File: config.mk
export PLATFORM = ihp-sg13g2
export DESIGN_NAME = enable_burst_sequencer
export DESIGN_NICKNAME = d
export VERILOG_FILES = /design/src/rtl/enable_burst_sequencer.sv
export SDC_FILE = /design/constraint.sdc
export NUM_CORES = 1
export LEC_CHECK = 0
export BUFFER_PORTS_ARGS = -buffer_cell sg13g2_buf_2
export CORE_ASPECT_RATIO = 0.5
export CORE_UTILIZATION = 40
export DETAILED_ROUTE_END_ITERATION = 16
export PLACE_DENSITY_LB_ADDON = 0.05
export SLEW_MARGIN = 20
export SYNTH_ARGS = -nofsm -noshare
export SYNTH_HDL_FRONTEND = slang
export SYNTH_SLANG_ARGS = --single-unit
File: constraint.sdc
create_clock -name clock -period 1.7 [get_ports clock]
set_input_delay 0.085 -clock clock [delete_from_list [all_inputs] [get_ports clock]]
set_output_delay 0.085 -clock clock [all_outputs]
set_load 0.02 [all_outputs]
File: src/rtl/enable_burst_sequencer.sv
// enable_burst_sequencer: turns accepted enable pulses into a delayed burst of spaced triggers.
// Define ENABLE_BURST_SEQUENCER_OVERRUN_EN to build the saturating dropped-pulse counter.
module enable_burst_sequencer #(
  parameter int COUNTER_WIDTH = 32,
  parameter int BURST_WIDTH   = 8,
  parameter int OVERRUN_WIDTH = 16
) (
  input  logic                     clock,
  input  logic                     reset,
  input  logic                     enable_in,
  input  logic                     sequencer_enable,
  input  logic [COUNTER_WIDTH-1:0] delay,
  input  logic [COUNTER_WIDTH-1:0] spacing,
  input  logic [BURST_WIDTH-1:0]   burst_length,
  output logic                     trigger_out,
  output logic [BURST_WIDTH-1:0]   trigger_index,
  output logic                     busy,
  output logic                     done,
  output logic [OVERRUN_WIDTH-1:0] overrun_count
);
  typedef enum logic [1:0] {IDLE, DELAY, PULSE, GAP} state_t;
  localparam logic [COUNTER_WIDTH-1:0] C1 = 1;
  localparam logic [BURST_WIDTH-1:0]   B1 = 1;
  state_t                   state;
  logic [COUNTER_WIDTH-1:0] cnt, d_l, s_l;
  logic [BURST_WIDTH-1:0]   idx, n_l;
  // DELAY and GAP share one counter; it starts at 1 so it stops exactly on the latched length
  always_ff @(posedge clock or negedge reset) begin
    if (!reset) begin
      state         <= IDLE;
      cnt           <= '0;
      idx           <= '0;
      d_l           <= '0;
      s_l           <= '0;
      n_l           <= '0;
      trigger_out   <= 1'b0;
      trigger_index <= '0;
      busy          <= 1'b0;
      done          <= 1'b0;
    end else begin
      trigger_out   <= 1'b0;
      trigger_index <= '0;
      done          <= 1'b0;
      if (!sequencer_enable) begin
        state <= IDLE;
        busy  <= 1'b0;
        idx   <= '0;
      end else begin
        case (state)
          IDLE: if (enable_in && burst_length != '0) begin
            d_l         <= delay;
            s_l         <= spacing;
            n_l         <= burst_length;
            idx         <= '0;
            cnt         <= C1;
            busy        <= 1'b1;
            state       <= (delay == '0) ? PULSE : DELAY;
            trigger_out <= (delay == '0);
          end
          DELAY, GAP: if (cnt == ((state == DELAY) ? d_l : s_l)) begin
            state         <= PULSE;
            trigger_out   <= 1'b1;
            trigger_index <= idx;
          end else begin
            cnt <= cnt + C1;
          end
          PULSE: if (idx == n_l - B1) begin
            state <= IDLE;
            busy  <= 1'b0;
            done  <= 1'b1;
            idx   <= '0;
          end else begin
            idx           <= idx + B1;
            cnt           <= C1;
            state         <= (s_l == '0) ? PULSE : GAP;
            trigger_out   <= (s_l == '0);
            trigger_index <= (s_l == '0) ? idx + B1 : '0;
          end
          default: state <= IDLE;
        endcase
      end
    end
  end
`ifdef ENABLE_BURST_SEQUENCER_OVERRUN_EN
  logic en_q;
  logic overrun;
  assign overrun = enable_in && sequencer_enable && state != IDLE;
  always_ff @(posedge clock or negedge reset) begin
    if (!reset) begin
      en_q          <= 1'b0;
      overrun_count <= '0;
    end else begin
      en_q <= sequencer_enable;
      if (sequencer_enable && !en_q)
        overrun_count <= OVERRUN_WIDTH'(overrun);
      else if (overrun && overrun_count != '1)
        overrun_count <= overrun_count + OVERRUN_WIDTH'(1);
    end
  end
`else
  assign overrun_count = '0;
`endif
endmodule
==> results of run 1 <==
[how the worst min path moves through the flow]
stage,cells past startpoint,end
final,5,state[0]
after detailed placement,2,s_l[27]
after floorplan,0,busy
after global routing,5,state[0]
after global placement,2,s_l[16]
after CTS,5,state[0]
[stage by stage]
step,total power [µW],cell area (µm²),util (%)
floorplan,6870,13460,-
global placement,7821,15000,46.65
detailed placement,7832,15000,46.65
CTS,11940,17830,55.46
global route,12470,17950,55.83
finish,11990,17950,55.83
[power breakdown]
| group | switching [µW] | internal (µW) |
|---|---|---|
| Sequential | 542 | 5040 |
| Clock | 1180 | 2790 |
| Combinational | 1130 | 1310 |
| Total | 2850 | 9140 |
[critical path: stages (launching register included)]
cell and delay, ns:
dfrbpq_2 0.18, nor2b_2 0.26, buf_2 0.18, a21oi_1 0.06, a221oi_1 0.24, nor4_2 0.10, and4_1 0.12, buf_2 0.09
and4_2 0.12, buf_8 0.09, nor4_2 0.14, mux2_1 0.19
[synth_stat cells, types with 4 or more instances]
library cell	number
a22oi_1	9
mux2_1	94
or2_1	8
nand2_1	35
inv_1	28
a221oi_1	14
buf_4	16
nand3_1	33
xor2_1	19
and4_1	11
buf_1	34
and3_1	7
buf_2	14
xnor2_1	12
a21o_1	17
nand2b_1	29
nor2_1	46
nor2b_1	23
or3_1	7
o21ai_1	29
or4_1	4
dfrbpq_1	125
and2_1	25
nand4_1	22
a21oi_1	31
buf_8	14
nor4_1	27
nor3_1	17
[cell families after synthesis]
kind of cell           Yosys count  synth area share (%)
flip-flops                     125                 45.88
multiplexers                    94                 12.78
buffers and inverters          106                 8.156
AND/OR/NAND/NOR                305                 21.82
AO/OA/AOI/OAI                  100                 7.949
XOR/XNOR                        31                 3.371
other                            1               0.05437
[flip-flops by register name, indices dropped and copies added (netlist names)]
register,flops
busy,1
trigger_index,8
d_l,32
n_l,8
cnt,32
done,1
trigger_out,1
state,2
idx,8
s_l,32
[layer usage]
layer	global-route usage, %	vias up	routed length [µm]
Metal4	0.02749	19	718
Metal5	0.4163	-	446
Metal2	21.93	3012	17250
Metal1	-	3434	-
Metal3	16.82	137	16250
[area by class of cell]
type                       instances  area [µm²]  share of cell area, %
clock buffer                      49        1504                  8.379
clock inverter                     3       16.33                0.09096
inverter                          28       152.4                 0.8490
multi-input combinational        530        6207                  34.58
sequential                       125        6125                  34.12
tie                               16       116.1                 0.6469
timing repair buffer             346        3830                  21.34
[what timing repair did]
action                                  4_1_cts  5_1_grt
endpoints found under the hold margin        78        0
gates resized for setup                      13       13
endpoints found under the setup margin       43       43
gates cloned                                  0        0
hold buffers                                 74        0
setup buffers                                 3        6
pin swaps                                    12       12
==> flow_summary.ini, run 1 <==
[status]
violations = fanout limit, setup timing
status = finished with violations

[grt]
antenna_found_initial = 0
grt_pass1_vias = 7166
grt_use_total_pct = 9.685
grt_first_pass_wirelength_mm = 52.06
grt_start_max_net_pins = 17
overflow = 0

[finish]
final_common_cell = buf_1
nFillCells = 1775
area_growth_pct = 34.48
drive_gt1_share_pct = 19.69
final_nets = 1172
layout.cells.non_filler = 1097
final_cell_mix = 130 x buf_1, 124 x dfrbpq_1, 111 x buf_2
diodes = 0

[setup_path]
path_class = reg2reg
timing.rr.end = cnt[7]
reg2reg_slack_ns = -0.17
r2r-start = state[0]
setup.worst_path.end = cnt[7]
required_ns = 1.95
crit_path_start_kind = flip-flop
timing.critical_path.from = state[0]
cp_max_fo = 8
critPathArrivalTime_ns = 2.12
crit_path_end_kind = flip-flop
reg2reg_depth = 11

[sta]
drv_fanout = 1
period_needed_ns = 1.871
grt_setup_unrepaired = true
fin_skew_ns = 0.007783
tightest_slew_ns = 0.3159
max_freq_mhz = 534.5
setup_violations = 43
relSlewSlack_pct = 87.40
post-route-period-util_pct = 110.1
drv_slew = 0
hold_slack_ns = 0.1486
fin_setup_tns_ns = -5.226
setup_ws_ns = -0.1711
hold_viol = 0

[logic_synthesis]
netlist.area_leader.share_pct = 45.88
yosysTopAreaCell = dfrbpq_1
ys_top_cells_by_area = dfrbpq_1 46%, mux2_1 13%, nor2_1 2.5%, buf_8 2.5%, nand3_1 2.2%
syn_avg_cell_area_um2 = 17.52
yosysSeqAreaShare_pct = 45.88
syn-cell-area_um2 = 13350
synth_top_flop_cell = dfrbpq_1
yosys_warnings = 1
synth_cell_type_count = 37
syn_inst = 762
ys_ff_latch = 125

[floorplan]
core_um2 = 32150
dieHeight_um = 164.2
num_tap_cells = 0
row_count = 33
start_util_pct = 41.52
dieArea_um2 = 48160
boundaryPins = 103
die_w_um = 293.3

[cts]
tritoncts = built
clock_latency_ns = 0.37
cts_buffer_depth = 3
clk_pin_slew_ns = 0.03
cts_inserted_buffers = 49
htreeDepth = 5
clock_sinks = 125
root_buffer = buf_8

[routing]
vias = 6602
drc = 0
drtAntennaViolNets = 0
drt_iter0_drc = 294
viasPerCell = 6.018
wl_mm = 34.67
drt_pass1_iterations = 4
wl_per_cell_um = 31.60

[place]
io_buffers = 86
dp_hpwl_mm = 26.93
place_inst = 962
dp_slack_ns = -0.1535
gp_congestion = 0.5197

[hold_path]
min_path_type = in2reg
worstHoldStart = enable_in

[power]
ir_drop_mv = 10.40
leakagePower_uw = 1.020
power.density_nw_per_um2 = 667.8

[job]
maxCapViolCount = 0
No activity file was read; power rests on OpenSTA's default activity.
==> run 2, diff against run 1 <==
--- a/config.mk
+++ b/config.mk
@@ -10,6 +10,7 @@
 export CORE_UTILIZATION = 40
 export DETAILED_ROUTE_END_ITERATION = 16
 export PLACE_DENSITY_LB_ADDON = 0.05
+export RECOVER_POWER = 25
 export SLEW_MARGIN = 20
 export SYNTH_ARGS = -nofsm -noshare
 export SYNTH_HDL_FRONTEND = slang
==> run 2 against run 1 <==
Against the previous run:
- the run still ends with fanout limit, setup timing unresolved
- clock skew hardly changed
- first-iteration DRC count is 5.1% lower
- core utilization is 0.10 points lower
- sequential share of layout area up 0.062 points
- cell area shrank 0.18%
- hold slack better by 0.00055 ns
- critical endpoint unchanged
==> flow_summary.ini, run 2 (synthesis gave the netlist of run 1 again) <==
[status]
status = finished with violations
violations = fanout limit, setup timing

[power]
switchingPower_uw = 2847
leakagePower_uw = 1.021
power.density_nw_per_um2 = 668.9
ir_drop_mv = 10.39
combPwrFrac_pct = 20.3
pwr-share-clk_pct = 33.1
internal_power_uw = 9138
p_seq_share_pct = 46.6
swShare_pct = 23.75
total_power_uw = 11990

[cts]
tritoncts = built
htreeDepth = 5
clock_latency_ns = 0.37
clock_sinks = 125
cts_buffer_depth = 3
clk_pin_slew_ns = 0.03
root_buffer = buf_8
cts_inserted_buffers = 49

[sta]
grt_setup_unrepaired = true
max_freq_mhz = 528.2
hold_viol = 0
tightest_slew_ns = 0.3176
drv_slew = 0
fin_skew_ns = 0.007384
relSlewSlack_pct = 87.33
setup_violations = 43
period_needed_ns = 1.893
post-route-period-util_pct = 111.4
setup_ws_ns = -0.1933
drv_fanout = 1
hold_slack_ns = 0.1491

[routing]
drc = 0
drt_pass1_iterations = 4
viasPerCell = 6.007
drt_iter0_drc = 279
wl_mm = 34.64
wl_per_cell_um = 31.58
drtAntennaViolNets = 0
vias = 6590

[setup_path]
r2r-start = state[0]
crit_path_start_kind = flip-flop
cp_max_fo = 8
crit_path_end_kind = flip-flop
timing.critical_path.from = state[0]
critPathArrivalTime_ns = 2.15
required_ns = 1.95
path_class = reg2reg

[place]
io_buffers = 86
placed_area_um2 = 15000
dp_hpwl_mm = 26.93
place_inst = 962
gp_congestion = 0.5197

[finish]
area_growth_pct = 34.24
final_nets = 1172
drive_gt1_share_pct = 18.78
reg_top3 = cnt (32), d_l (32), s_l (32)
diodes = 0
layout.cells.non_filler = 1097
post-route-cell-area_um2 = 17920
final_common_cell = buf_1
final_cell_mix = 140 x buf_1, 124 x dfrbpq_1, 102 x buf_2

[floorplan]
dieArea_um2 = 48160
num_tap_cells = 0
die_w_um = 293.3
boundaryPins = 103
row_count = 33
dieHeight_um = 164.2
core_um2 = 32150
start_util_pct = 41.52

[grt]
grt_start_max_net_pins = 17
grt_pass1_vias = 7166
grt_first_pass_wirelength_mm = 52.06
antenna_found_initial = 0
grt_use_total_pct = 9.685
overflow = 0

[job]
maxCapViolCount = 0

[hold_path]
min_path_type = in2reg
worstHoldStart = enable_in
run 2: timing repair:
action,4_1_cts,5_1_grt
setup buffers,3,6
gates resized for setup,13,13
hold buffers,74,0
endpoints found under the hold margin,78,0
pin swaps,12,12
endpoints found under the setup margin,43,43
run 2: path summary, 6_finish.rpt:
| path | endpoint | slack, ns | cells past startpoint |
|---|---|---|---|
| worst max-delay path | cnt[7] | -0.19 | 11 |
| max in group asynchronous | cnt[3] | 0.55 | 5 |
| worst min register to register | busy | 0.30 | 2 |
| worst min-delay path | state[0] | 0.15 | 5 |
| worst max register to register | cnt[7] | -0.19 | 11 |
| min in group asynchronous | idx[7] | 0.44 | 2 |
run 2: power groups by stage:
stage,combinational (µW),sequential (µW),clock (µW)
detailed placement,2230,5600,0
floorplan,1510,5360,0
global placement,2210,5610,0
finish,2440,5580,3970
CTS,2370,5580,3990
global route,2640,5660,4170
run 2: layer usage:
layer   vias up  routed length [µm]  part of all wire, %  GRT usage [%]
Metal4       16                 651                  1.9        0.02749
Metal2     3006               17270                   50          21.93
Metal1     3438                   -                    -              -
Metal5        -                 430                  1.2         0.4163
Metal3      130               16290                   47          16.82
run 2: final cells by class:
cell class / instances / area [µm²]
clock inverters: 3 / 16.33
fillers: 1777 / 14230
flip-flops and latches: 125 / 6125
clock buffers: 49 / 1504
tie cells: 16 / 116.1
repair buffers: 346 / 3798
inverters: 28 / 152.4
multi-input cells: 530 / 6207
run 2: worst max-delay path, stage by stage (launching register included):
cell and delay (ns):
dfrbpq_2 0.18, nor2b_2 0.26, buf_2 0.18, a21oi_1 0.06
a221oi_1 0.25, nor4_2 0.10, and4_1 0.12, buf_2 0.09
and4_2 0.12, buf_8 0.09, nor4_2 0.14, mux2_1 0.19
run 2: through the flow:
stage,worst slack [ns],setup TNS (ns),utilization (%)
2_1_floorplan,0.002841,0,-
3_3_place_gp,-0.1478,-3.919,46.65
3_5_place_dp,-0.1535,-5.194,46.65
4_1_cts,-0.1236,-3.234,55.46
5_1_grt,-0.2603,-9.275,55.73
6_report,-0.1933,-6.225,55.73
